**src/rtl/fact_engine.sv**
```systemverilog
// Iterative factorial engine behind a 4-register memory-mapped port.
// Read data is registered and qualified by rd_en, which gates the downstream tri-state buffer.
module fact_engine #(
  parameter int DW    = 32,
  parameter int NW    = 4,
  parameter int N_MAX = 12
) (
  input  logic          clk,
  input  logic          rst,
  input  logic [1:0]    addr,
  input  logic          we,
  input  logic          re,
  input  logic [DW-1:0] wd,
  output logic [DW-1:0] rd_data,
  output logic          rd_en,
  output logic          done,
  output logic          err
);

  typedef enum logic [1:0] {IDLE, CALC, DONE, ERR} state_t;

  state_t        state, state_nx;
  logic [NW-1:0] n_reg, cnt;
  logic [DW-1:0] prod, rd_mux;
  logic          busy, go, too_big;

  assign busy    = (state == CALC);
  assign go      = we && (addr == 2'd1) && wd[0] && !busy;
  assign too_big = (n_reg > NW'(N_MAX));

  always_comb begin
    state_nx = state;
    case (state)
      IDLE, DONE, ERR: if (go) state_nx = too_big ? ERR : CALC;
      CALC:            if (cnt <= NW'(1)) state_nx = DONE;
      default:         state_nx = IDLE;
    endcase
  end

  // Read mux sees pre-write register values, so a same-cycle write is not visible yet.
  always_comb begin
    rd_mux = '0;
    case (addr)
      2'd0: rd_mux = DW'(n_reg);
      2'd2: rd_mux = DW'({busy, err, done});
      2'd3: rd_mux = prod;
      default: rd_mux = '0;
    endcase
  end

  always_ff @(posedge clk) begin
    if (rst) state <= IDLE;
    else     state <= state_nx;
  end

  always_ff @(posedge clk) begin
    if (rst) begin
      n_reg   <= '0;
      cnt     <= '0;
      prod    <= '0;
      done    <= 1'b0;
      err     <= 1'b0;
      rd_data <= '0;
      rd_en   <= 1'b0;
    end else begin
      if (we && addr == 2'd0) n_reg <= wd[NW-1:0];
      // N is latched into cnt only on an accepted GO, so later N writes never disturb a run.
      if (go) begin
        done <= 1'b0;
        if (too_big) begin
          err  <= 1'b1;
          prod <= '0;
        end else begin
          err  <= 1'b0;
          cnt  <= n_reg;
          prod <= DW'(1);
        end
      end else if (busy) begin
        if (cnt > NW'(1)) begin
          prod <= prod * DW'(cnt);
          cnt  <= cnt - NW'(1);
        end else begin
          done <= 1'b1;
        end
      end
      rd_en <= re;
      if (re) rd_data <= rd_mux;
    end
  end

endmodule
```
**config.mk**
```make
export PLATFORM = asap7
export DESIGN_NAME = fact_engine
export DESIGN_NICKNAME = d
export VERILOG_FILES = /design/src/rtl/fact_engine.sv
export SDC_FILE = /design/constraint.sdc
export NUM_CORES = 1
export LEC_CHECK = 0
export BUFFER_PORTS_ARGS = -buffer_cell BUFx2_ASAP7_75t_R
export CAP_MARGIN = 20
export CORE_UTILIZATION = 50
export CORNER = BC
export CTS_CLUSTER_SIZE = 10
export DETAILED_ROUTE_END_ITERATION = 7
export HOLD_SLACK_MARGIN = 5.0
export PLACE_DENSITY = 0.81
export SYNTH_ARGS = -nofsm -noshare
export SYNTH_HDL_FRONTEND = slang
export SYNTH_SLANG_ARGS = --single-unit
```
**constraint.sdc**
```tcl
# times in ps, capacitances in fF
create_clock -name clk -period 1280 [get_ports clk]
set_input_delay 128 -clock clk [delete_from_list [all_inputs] [get_ports clk]]
set_output_delay 128 -clock clk [all_outputs]
set_load 2 [all_outputs]
```
-- Word-level counts from Yosys, hierarchy flattened
Index checks and enable logic that the tools add are counted.
- muxes and demuxes: 14
- eq/ne operators: 9
- order comparisons: 3
- div/mod/pow operators: 0
- reduce and logical (&&, ||, !) cells: 15
- shift-type cells: 0
- $add $sub $neg: 1
- bitwise logic cells: 1
- $mul: 1
- operators by type and width (cell ; count):
    2-to-1 mux 32 bit ; 3
    case mux 32 bit (3 select lines) ; 1
    multiplier 32 x 4 -> 32 bit ; 1
    2-to-1 mux 4 bit ; 4
    == test 2 bit, second input constant ; 4
    2-to-1 mux 2 bit ; 3
    AND reduction 2 bit ; 3
    == test 2 x 1 -> 1 bit, second input constant ; 2
    > comparator 4 x 1 -> 1 bit, second input constant ; 1
    > comparator 4 bit, second input constant ; 1
    less-or-equal comparator 4 x 1 -> 1 bit, second input constant ; 1
    logical AND 1 bit ; 4
    zero test 2 bit ; 2
    != test 2 bit, second input constant ; 2
    case mux 2 bit (2 select lines) ; 1
    nonzero test 2 bit ; 2
    subtractor 4 x 1 -> 4 bit, second input constant ; 1
    AND reduction 3 bit ; 1
    OR reduction 3 bit ; 1
    2-to-1 mux 1 bit ; 2
    != test 2 x 1 -> 1 bit, second input constant ; 1
    OR reduction 2 bit ; 1
    zero test 1 bit ; 1
    NOT 1 bit ; 1
- memory bits (writable): 0
- latch bits: 0
- flip-flop bits (word level): 77
- memory bits (read-only): 0
- memories kept: 0
- output and inout port bits: 35

-- Logic depth before layout (Yosys ltp)
Gate-level depths: netlist (run 1).
- word-level depth: 6
- mapped depth: 16
- depth with buffers taken out: 13

-- Worst setup path before layout (run 1)
No wires, ideal clock.
- kind: register -> register
- start point: register cnt[2]
- end point: register prod[23]
- stages on the path, launching flop included: 16
- slack: 854.3 ps
- arrival time: 414.1 ps
- clock period less this slack: 425.7 ps
- data required time: 1268.4 ps
- path through: DFFHQNx1 BUFx4f BUFx2 BUFx2 NOR2x1 FAx1 INVx1 FAx1 XNOR2x2 OR4x1 OR3x1 OA21x2 AO22x1 OA21x2 XOR2x2 OAI22x1
- word-level cells in the longest chain between the ends: 4
- RTL lines (element ; line ; RTL):
    start: declaration ; 23 ; logic [NW-1:0] n_reg, cnt;
    start signal: assignment ; 75 ; cnt <= n_reg;
    start signal: assignment ; 81 ; cnt <= cnt - NW'(1);
    multiplier 32 x 4 -> 32 bit ; 80 ; prod <= prod * DW'(cnt);
    2-to-1 mux 32 bit ; 79 ; if (cnt > NW'(1)) begin
    2-to-1 mux 32 bit ; 78 ; end else if (busy) begin
    2-to-1 mux 32 bit ; 68 ; if (go) begin
    end signal: assignment ; 80 ;
    end: declaration ; 24 ; logic [DW-1:0] prod, rd_mux;
Several ways; a longest one is shown, not always the timed one. The select of a mux whose other input is x is not followed.
A chain may end at the register's enable or synchronous reset.

-- Worst setup path after layout (run 1)
- start point: register cnt[1]
- end point: register prod[22]
The elaborated chain is that of the path after synthesis.

==> results of run 1 <==
[metrics by stage]
step	total power, uW	setup slack, ps	hold WS (ps)	util (%)	cells
floorplan	108.7	854.3	35.15	-	885
global placement	109.6	773.3	36.06	51.13	971
detailed placement	110.1	767.2	36.53	51.25	972
CTS	190.9	764.9	37.02	52.58	988
global route	194.4	744.6	38.21	52.58	988
finish	190.3	757.5	36.78	52.58	988
[worst paths after layout]
check / end / startpoint / cells after the start
worst max-delay path: prod[22] / cnt[1] / 12
worst min-delay path: err / err / 1
worst max register to register: prod[22] / cnt[1] / 12
worst min register to register: err / err / 1
[cells by family (layout without fill, tap and decap cells)]
| kind of cell | after synthesis | count (layout) | share of synthesized area, % |
|---|---|---|---|
| flops | 77 | 77 | 20.70 |
| xor+xnor | 71 | 71 | 10.51 |
| fa+ha+maj | 83 | 83 | 13.74 |
| buf+inv | 170 | 165 | 9.274 |
| compound gates | 163 | 163 | 19.19 |
| simple gates | 321 | 321 | 26.59 |
[final cells by class]
cell class | count | share of cell area [%]
sequential | 77 | 19.94
clock buffer | 11 | 1.593
multi-input combinational | 638 | 67.46
tap | 108 | 2.797
clock inverter | 5 | 0.9323
inverter | 100 | 3.885
timing repair buffer | 49 | 3.392
[where the power goes]
part | internal (uW) | total, uW | switching [uW]
Clock | 41.8 | 83.9 | 42.1
Combinational | 4.35 | 13.6 | 9.16
Sequential | 91.2 | 92.8 | 1.61
Total | 137 | 190 | 52.9
[worst reg2reg max path, delay by kind of cell (launching register included)]
family	cells	stage delay [ps]
adders and majority gates	2	147
buffers and inverters	1	49
xor gates and xnor gates	2	57
AOI/OAI and AO/OA	4	73
and+or+nand+nor	3	94
DFF	1	90
[metal layers]
| metal | wire length [um] | up-vias | global-route usage [%] |
|---|---|---|---|
| M6 | 0 | 0 | 0 |
| M5 | 33 | 0 | 1.743 |
| M3 | 987 | 327 | 17.84 |
| M7 | 0 | - | 0 |
| M1 | - | 2731 | - |
| M4 | 142 | 40 | 1.683 |
| M2 | 734 | 4032 | 19.78 |
[synthesized netlist by cell type (all sizes together)]
| cell type | count | area (um^2) |
|---|---|---|
| AND2 | 56 | 4.957 |
| AND3 | 8 | 0.6998 |
| AND4 | 7 | 0.7144 |
| AND5 | 1 | 0.1166 |
| AO21 | 14 | 1.225 |
| AO22 | 2 | 0.2624 |
| AO221 | 3 | 0.4374 |
| AO32 | 1 | 0.1166 |
| AOI21 | 6 | 0.6998 |
| AOI211 | 6 | 1.050 |
| BUF | 70 | 5.686 |
| DFFHQN | 77 | 22.45 |
| FA | 55 | 11.23 |
| INV | 100 | 4.374 |
| MAJ | 28 | 3.674 |
| NAND2 | 36 | 3.149 |
| NAND3 | 1 | 0.1604 |
| NOR2 | 120 | 10.50 |
| NOR3 | 3 | 0.4811 |
| OA21 | 36 | 3.674 |
| OA211 | 21 | 2.449 |
| OA22 | 9 | 1.312 |
| OA221 | 2 | 0.4666 |
| OA31 | 2 | 0.4374 |
| OAI21 | 7 | 0.8165 |
| OAI22 | 54 | 7.873 |
| OR2 | 55 | 4.870 |
| OR3 | 22 | 1.939 |
| OR4 | 10 | 1.021 |
| OR5 | 2 | 0.2333 |
| XNOR2 | 41 | 6.590 |
| XOR2 | 30 | 4.811 |
[placed cells by master (no fill, tap or decap), drive strengths merged, types with 2 or more instances in the layout]
master | synthesis | final
OAI22 | 54 | 54
MAJ | 28 | 28
NOR2 | 120 | 120
AOI21 | 6 | 6
NOR3 | 3 | 3
OA31 | 2 | 2
OA211 | 21 | 21
OR5 | 2 | 2
AO21 | 14 | 14
AO22 | 2 | 2
OA21 | 36 | 36
BUF | 70 | 60
XNOR2 | 41 | 41
NAND2 | 36 | 36
XOR2 | 30 | 30
DFFHQN | 77 | 77
INV | 100 | 103
OR2 | 55 | 55
FA | 55 | 55
OR4 | 10 | 10
OA221 | 2 | 2
AND3 | 8 | 8
OA22 | 9 | 9
AO221 | 3 | 3
AND2 | 56 | 56
AND4 | 7 | 7
OAI21 | 7 | 7
CKINVDC | 0 | 2
OR3 | 22 | 22
AOI211 | 6 | 6
==> impl_metrics.csv, run 1 <==
group,metric,value,unit
clock_tree,cts_tree,"built",
clock_tree,ctsHoldBuffers,0,
timing,min_period_over_period,40.82,%
route,vias,7130,
clock_tree,cts.clk_slew.worst_paths,23,ps
worst_setup_path,start_kind,"flop",
clock_tree,cts.sinks,77,
timing,hold_viol_final,0,
timing,slew_violations,0,
worst_setup_path,worst_ep_required_time,1318,ps
floorplanning,ios,73,
pwr,power_density,1690,nW/um^2
place,portBuffers,44,
clock_tree,post_cts_resized,0,
place,dpl-instance-area,109.8,um^2
worst_setup_path,rrSetupSlack,757,ps
synth,synth.distinct_cells,40,
worst_setup_path,crit_arrival,561,ps
finish,diodes,0,
timing,max_clock_freq,1.914,GHz
timing,skew,3.400,ps
clock_tree,cts-root-buf,"BUFx4",
finish,area_growth,3.804,%
worst_setup_path,crit_top_cell,"FAx1",
floorplanning,start_util,50.65,%
worst_setup_path,cp_slowest_stage_delay,97,ps
worst_setup_path,critPathKind,"flop to flop",
synth,ys_seq_area_share,20.70,%
timing,relSlewSlack,38.22,%
route,firstDrtPassIters,4,
global_routing,grt_max_degree,42,
synth,synth.yosys.warnings,1,
synth,syn_avg_cell_area,0.1226,um^2
global_routing,grt_usage,8.483,%
route,drt_iter0_markers,156,
worst_setup_path,cpLargestDelayFamily,"adder cells",
run,cap_violations,0,
synth,ys_ff_latch,77,
route,wl_per_cell,1.920,um
clock_tree,clock_path_buffers,2,
route,viasPerCell,7.217,
pwr,p_leak,0.07629,uW
finish,multi_input_area,75.96,um^2
finish,register_area,22.45,um^2
clock_tree,cts_made_buffers,9,
clock_tree,htree_num_levels,3,
global_routing,overflow,0,
finish,layout-drive-gt1-share,39.20,%
route,ant_nets,0,
floorplanning,die_area,279.9,um^2
synth,syn_inst,885,
place,gp_congestion,0.5847,
place,place_hpwl,1.430,mm
worst_setup_path,end_kind,"flop",
pwr,ir_drop,0.0008539,V
clock_tree,insertion_delay,51,ps
finish,fin_area,112.6,um^2
synth,syn_area,108.5,um^2
worst_hold_path,worst_hold_path_type,"flop to flop",
floorplanning,core-area,214.2,um^2
worst_setup_path,crit_buf_inv,1,
finish,n_fill_cell,1043,
global_routing,grt_pass1_wl,3.187,mm
global_routing,grt_pass1_vias,6791,
floorplanning,die_y,16.73,um
timing,setup_viol_count_final,0,
finish,fin_nets,968,
timing,worst_slew_pin_slew,197.7,ps
timing,rsz0062_at_grt,"no",
worst_setup_path,crit_chain,"BUFx3 > OR2x2 > FAx1 > FAx1 > XNOR2x2 > OR4x1 > OR3x1 > OA21x2 > OA211x2 > OA31x2 > XOR2x2 > OAI22x1",
worst_setup_path,cpMaxStageDelayCell,"FAx1",
worst_setup_path,critPathMaxFanout,21,
synth,synth_fp_nets,978,
route,post-route-drc-count,0,
finish,top_regs,"prod x32, rd_data x32",
status,status,"complete, no violations",
clock_tree,post_cts.repair.setup_buffers,0,
route,drt_wl_total,1.897,mm
timing,fin_setup_tns,0,ps
timing,min_period,522.5,ps
floorplanning,placement_rows,54,
floorplanning,die_w,16.73,um
No activity file was read; power rests on OpenSTA's default activity.
==> run 2: changes to the inputs <==
PLACE_DENSITY = 0.83   (was 0.81)
clock period = 460 ps   (was 1280 ps; I/O delays follow)
==> run 2 against run 1 <==
Net effect: clock power grew to 2.5 times the previous value; setup slack lost 750 ps; register-to-register slack lost 750 ps; combinational power grew to 3.0 times the previous value; largest cell class unchanged; worst hold slack lost 23 ps.
==> impl_metrics.csv, run 2 (same netlist as run 1, synthesis figures left out) <==
group,metric,value,unit
place,place_hpwl,1.511,mm
run,cap_violations,0,
worst_hold_path,hold_depth,2,
worst_setup_path,cp_slowest_stage_delay,102,ps
route,wl_per_cell,1.971,um
status,status,"complete, no violations",
place,dp_cells,986,
worst_setup_path,crit_chain,"BUFx3 > NOR2x1 > FAx1 > INVx1 > FAx1 > XOR2x2 > NAND2x1 > OR3x1 > OR2x2 > OA221x2 > OA31x2 > XNOR2x2 > OAI22x1",
clock_tree,cts.sinks,77,
timing,hold_viol_final,0,
timing,hold_ws,13.48,ps
floorplanning,core-area,214.2,um^2
pwr,p_sw_share,27.66,%
finish,area_growth,5.068,%
clock_tree,insertion_delay,50,ps
worst_setup_path,critPathMaxFanout,9,
global_routing,grt_max_degree,36,
finish,top_regs,"prod x32, rd_data x32",
route,wl_m3,1.054,mm
worst_setup_path,end_kind,"flop",
finish,layout-drive-gt1-share,40.49,%
pwr,ir_drop,0.001713,V
clock_tree,cts.clk_slew.worst_paths,22,ps
timing,setup_viol_count_final,0,
route,firstDrtPassIters,4,
route,dr_wl_m4,164,um
clock_tree,cts-root-buf,"BUFx4",
worst_setup_path,critPathKind,"flop to flop",
finish,diodes,0,
finish,fin_nets,987,
worst_setup_path,cpMaxStageDelayCell,"FAx1",
floorplanning,die_y,16.73,um
timing,worst_slew_pin_slew,156.0,ps
place,portBuffers,44,
worst_setup_path,start_kind,"flop",
timing,skew,3.395,ps
timing,slew_violations,0,
floorplanning,die_area,279.9,um^2
floorplanning,placement_rows,54,
worst_setup_path,r2r_cells,13,
pwr,p_int,368.1,uW
finish,n_fill_cell,1057,
worst_setup_path,crit_top_cell,"FAx1",
pwr,power_switching,140.8,uW
finish,final_common_cell,"NOR2x1",
timing,max_clock_freq,2.226,GHz
clock_tree,cts_tree,"built",
global_routing,grt_usage,8.886,%
route,maxUsedRoutingLayer,"M5",
clock_tree,ctsHoldBuffers,0,
pwr,p_clk_share,41.4,%
pwr,p_comb_share,8.0,%
floorplanning,start_util,50.65,%
worst_setup_path,crit_arrival,488,ps
route,viasPerCell,7.210,
timing,fin_setup_tns,0,ps
route,drt_iter0_markers,138,
worst_setup_path,worst_ep_required_time,499,ps
timing,relSlewSlack,51.24,%
floorplanning,die_w,16.73,um
floorplanning,ios,73,
timing,min_period,449.3,ps
route,drt_wl_total,1.985,mm
route,drt-m2-wl,726,um
pwr,p_leak,0.07945,uW
clock_tree,clock_path_buffers,2,
finish,layout_common_cells,"120 x NOR2x1, 100 x INVx1, 77 x DFFHQNx1, 55 x AND2x2, 55 x FAx1",
place,gp_congestion,0.5916,
pwr,p_seq_share,50.6,%
timing,rsz0062_at_grt,"no",
clock_tree,cts_made_buffers,9,
route,post-route-drc-count,0,
worst_hold_path,worst_hold_path_type,"input pin to flop",
timing,min_period_over_period,97.66,%
global_routing,grt_pass1_vias,6895,
global_routing,overflow,0,
pwr,power_density,4466,nW/um^2
global_routing,grt_pass1_wl,3.313,mm
route,ant_nets,0,
finish,stdcell_count,1007,
route,vias,7260,
clock_tree,htree_num_levels,3,
-- run 2: cell count changes in the layout (fill, tap and decap cells not counted) --
cell	previous run	this run
INVx5	0	2
INVx8	1	0
BUFx12f	1	0
BUFx24	2	1
BUFx12	0	1
CKINVDCx5p33	1	0
BUFx6f	0	6
BUFx3	4	18
-- run 2: path summary, 6_finish.rpt --
path / startpoint / endpoint / slack [ps]
hold reg to reg: err / err / 37
hold / removal: wd[2] / n_reg[2] / 13
setup / recovery: cnt[3] / prod[31] / 11
setup reg to reg: cnt[3] / prod[31] / 11
-- run 2: repair_timing --
action | 4_1_cts | 5_1_grt
resized for setup | 0 | 0
endpoints found under the setup margin | 0 | 6
setup buffers | 0 | 5
-- run 2: cell type report --
| cell class | instances | area, um^2 | share of cell area, % |
|---|---|---|---|
| Sequential cell | 77 | 22.45 | 19.70 |
| Tap cell | 108 | 3.149 | 2.763 |
| Clock inverter | 5 | 0.7873 | 0.6908 |
| Clock buffer | 11 | 1.589 | 1.394 |
| Inverter | 100 | 4.374 | 3.838 |
| Timing Repair Buffer | 68 | 5.657 | 4.964 |
| Multi-Input combinational cell | 638 | 75.96 | 66.65 |
-- run 2: per-stage QoR --
| stage | worst slack, ps | instance area, um^2 | util, % | power, uW |
|---|---|---|---|---|
| 2_1_floorplan | 34.34 | 108.5 | - | 302.4 |
| 3_3_place_gp | 10.24 | 111.1 | 51.88 | 308.2 |
| 3_5_place_dp | 6.725 | 111.1 | 51.88 | 308.6 |
| 4_1_cts | 2.711 | 113.5 | 52.99 | 509.9 |
| 5_1_grt | 0.02637 | 114.0 | 53.22 | 520.1 |
| 6_report | 10.74 | 114.0 | 53.22 | 509.0 |
-- run 2: metal layers --
metal / global-route usage, % / vias to the layer above
M7: 0 / -
M6: 0 / 0
M5: 2.031 / 0
M4: 1.196 / 40
M3: 19.14 / 375
M2: 20.52 / 4073
M1: - / 2772
-- run 2: power by group through the flow --
stage | clock network, uW | registers (uW) | logic, uW
floorplan | 0 | 266 | 36.3
global placement | 0 | 268 | 40.3
detailed placement | 0 | 268 | 40.7
CTS | 211 | 258 | 40.8
global route | 220 | 258 | 42.5
finish | 211 | 258 | 40.7
-- run 2: worst max-delay path: cells and delay by family (launching register included) --
kind	cells	cell delay, ps
AO/OA/AOI/OAI	3	53
AND/OR/NAND/NOR	4	80
XOR/XNOR	2	64
adder cells (fa/ha/maj)	2	121
buffers and inverters	2	46
flip-flops	1	69
==> run 3: changes to the inputs <==
ABC_AREA = 1   (was not set)
==> run 3 against run 2 <==
Net effect: synthesized cell count is 13% higher; die area increased by 0.86%; global-route usage up 0.37 points; wire length up 3.0%; area after synthesis up 0.98%; clock skew decreased by 0.28 ps; cell count grew 13%.
==> impl_metrics.csv, run 3 <==
group,metric,value,unit
place,dpl-instance-area,113.5,um^2
timing,slew_violations,0,
synth,ys_top_cells_by_count,"192 x INVx1, 147 x NOR2x1, 91 x NAND2x1",
synth,synth.area.top_cells,"DFFHQNx1 20%, NOR2x1 12%, FAx1 10%, INVx1 7.7%, NAND2x1 7.3%",
worst_setup_path,end_kind,"flop",
clock_tree,cts_tree,"built",
finish,final_common_cell,"INVx1",
timing,worst_slew_pin_slew,187.3,ps
worst_setup_path,start_kind,"flop",
route,ant_nets,0,
route,drt_iter0_markers,169,
pwr,ir_drop,0.002692,V
synth,yosysTopAreaCellShare,20.50,%
clock_tree,cts_made_buffers,9,
clock_tree,cts.sinks,77,
synth,synth-xor-area-share,5.577,%
synth,syn_inst,1001,
synth,synthFlopType,"DFFHQNx1",
global_routing,grt_max_degree,54,
global_routing,grt_pass1_wl,3.445,mm
route,viasPerCell,6.855,
synth,synth.distinct_cells,33,
timing,hold_viol_final,0,
place,place_hpwl,1.640,mm
clock_tree,cts.clk_slew.worst_paths,19,ps
finish,stdcell_count,1138,
route,dr_wl_m4,208,um
floorplanning,die_y,16.80,um
synth,ys_seq_area_share,20.50,%
pwr,power_density,4761,nW/um^2
timing,max_clock_freq,2.309,GHz
worst_setup_path,critPathKind,"flop to flop",
route,drt-m2-wl,711,um
synth,synth-simple-area-share,27.99,%
synth,yosysTopAreaCell,"DFFHQNx1",
floorplanning,placement_rows,54,
finish,layout-drive-gt1-share,24.66,%
route,wl_per_cell,1.796,um
clock_tree,post_cts_resized,0,
global_routing,grt_usage,9.257,%
synth,synth.yosys.warnings,1,
finish,layout_common_cells,"192 x INVx1, 147 x NOR2x1, 91 x NAND2x1, 77 x DFFHQNx1, 69 x AO21x1",
finish,fin_area,115.8,um^2
finish,fin_nets,1119,
floorplanning,core-area,214.9,um^2
timing,setup_slack,26.97,ps
global_routing,grt_pass1_vias,7584,
route,post-route-drc-count,0,
clock_tree,clock_path_buffers,2,
route,drt_wl_total,2.044,mm
timing,rsz0062_at_grt,"no",
place,dp_cells,1123,
finish,area_growth,5.723,%
finish,register_area,22.45,um^2
timing,setup_viol_count_final,0,
timing,min_period,433.0,ps
finish,multi_input_area,74.74,um^2
finish,top_regs,"prod x32, rd_data x32",
clock_tree,insertion_delay,50,ps
timing,skew,3.110,ps
timing,relSlewSlack,41.47,%
floorplanning,die_w,16.80,um
synth,syn_avg_cell_area,0.1094,um^2
finish,n_fill_cell,1070,
floorplanning,ios,73,
run,cap_violations,0,
place,place_ws,32.11,ps
synth,synth-adder-area-share,10.37,%
worst_setup_path,crit_arrival,470,ps
synth,synth_comb_area_leader,"simple AND/OR/NAND/NOR gates",
route,vias,7801,
synth,async_reset_ff_share,0,%
clock_tree,htree_num_levels,3,
clock_tree,cts-root-buf,"BUFx4",
synth,ys_ff_latch,77,
status,status,"complete, no violations",
timing,hold_ws,28.62,ps
pwr,p_leak,0.07569,uW
route,wl_m3,1.080,mm
clock_tree,ctsHoldBuffers,0,
global_routing,overflow,0,
place,gp_congestion,0.5751,
route,firstDrtPassIters,4,
timing,min_period_over_period,94.14,%
timing,fin_setup_tns,0,ps
worst_hold_path,worst_hold_path_type,"input pin to flop",
synth,synth_compound_area_share,24.29,%
worst_setup_path,critPathMaxFanout,9,
synth,synth_fp_nets,1094,
clock_tree,post_cts.repair.setup_buffers,0,
floorplanning,start_util,50.96,%
floorplanning,die_area,282.3,um^2
synth,syn_area,109.5,um^2
finish,diodes,0,
worst_setup_path,worst_ep_required_time,497,ps
synth,synth_most_common_cell,"INVx1",
place,portBuffers,44,
==> run 3: cell types whose count changed after synthesis, sizes merged, moves of 40 or more <==
cell,change
OAI22,-53
AOI21,+53
NAND2,+56
INV,+103
OAI21,+40
AO21,+55
==> run 3: worst paths after layout <==
kind                 start  endpoint  slack (ps)  cells after the start
setup / recovery    cnt[2]  prod[21]          27                     17
hold / removal       wd[1]  n_reg[1]          29                      4
setup reg to reg    cnt[2]  prod[21]          27                     17
hold reg to reg   n_reg[2]    cnt[2]          48                      2
==> run 3: through the flow <==
stage,power [uW],util [%]
floorplan,326.1,-
global placement,338.3,52.82
detailed placement,338.7,52.82
CTS,552.7,53.88
global route,563.5,53.88
finish,551.4,53.88
==> run 3: cell families after synthesis <==
family                   count (synthesis)
AO/OA/AOI/OAI                          245
flip-flops                              77
AND/OR/NAND/NOR                        342
adder cells (fa/ha/maj)                 56
buffers and inverters                  243
XOR/XNOR                                38
==> run 3: final cells by class <==
type                    count  area share (%)
repair buffers             54           3.575
multi-input cells         681           64.53
inverters                 203           7.818
clock inverters             2          0.1888
flip-flops and latches     77           19.39
clock buffers              13           1.775
well taps                 108           2.719
==> run 3: routing by layer <==
metal / global-route usage [%] / vias to the layer above / part of all wire, %
M2: 20.89 / 4275 / 35
M5: 2.017 / 0 / 2.2
M4: 1.989 / 54 / 10
M6: 0 / 0 / 0
M3: 19.81 / 427 / 53
M1: - / 3045 / -
M7: 0 / - / 0
==> run 3: critical path, cell delays in order, from the launching register on <==
cell and delay [ps]:
DFFHQNx1 66, INVx2 28, NAND2x1 23, FAx1 56, FAx1 62, XOR2x2 39
INVx1 14, NOR2x1 10, INVx1 11, NOR2x1 8, INVx1 8, OAI21x1 20
AOI21x1 19, OAI21x1 19, INVx2 7, NAND2x1 9, NAND2x1 8, AOI21x1 9
==> run 3: power by group <==
part	switching, uW	internal, uW
registers	3.89	259
clock network	99.0	123
logic	40.2	26.2
total	143	408
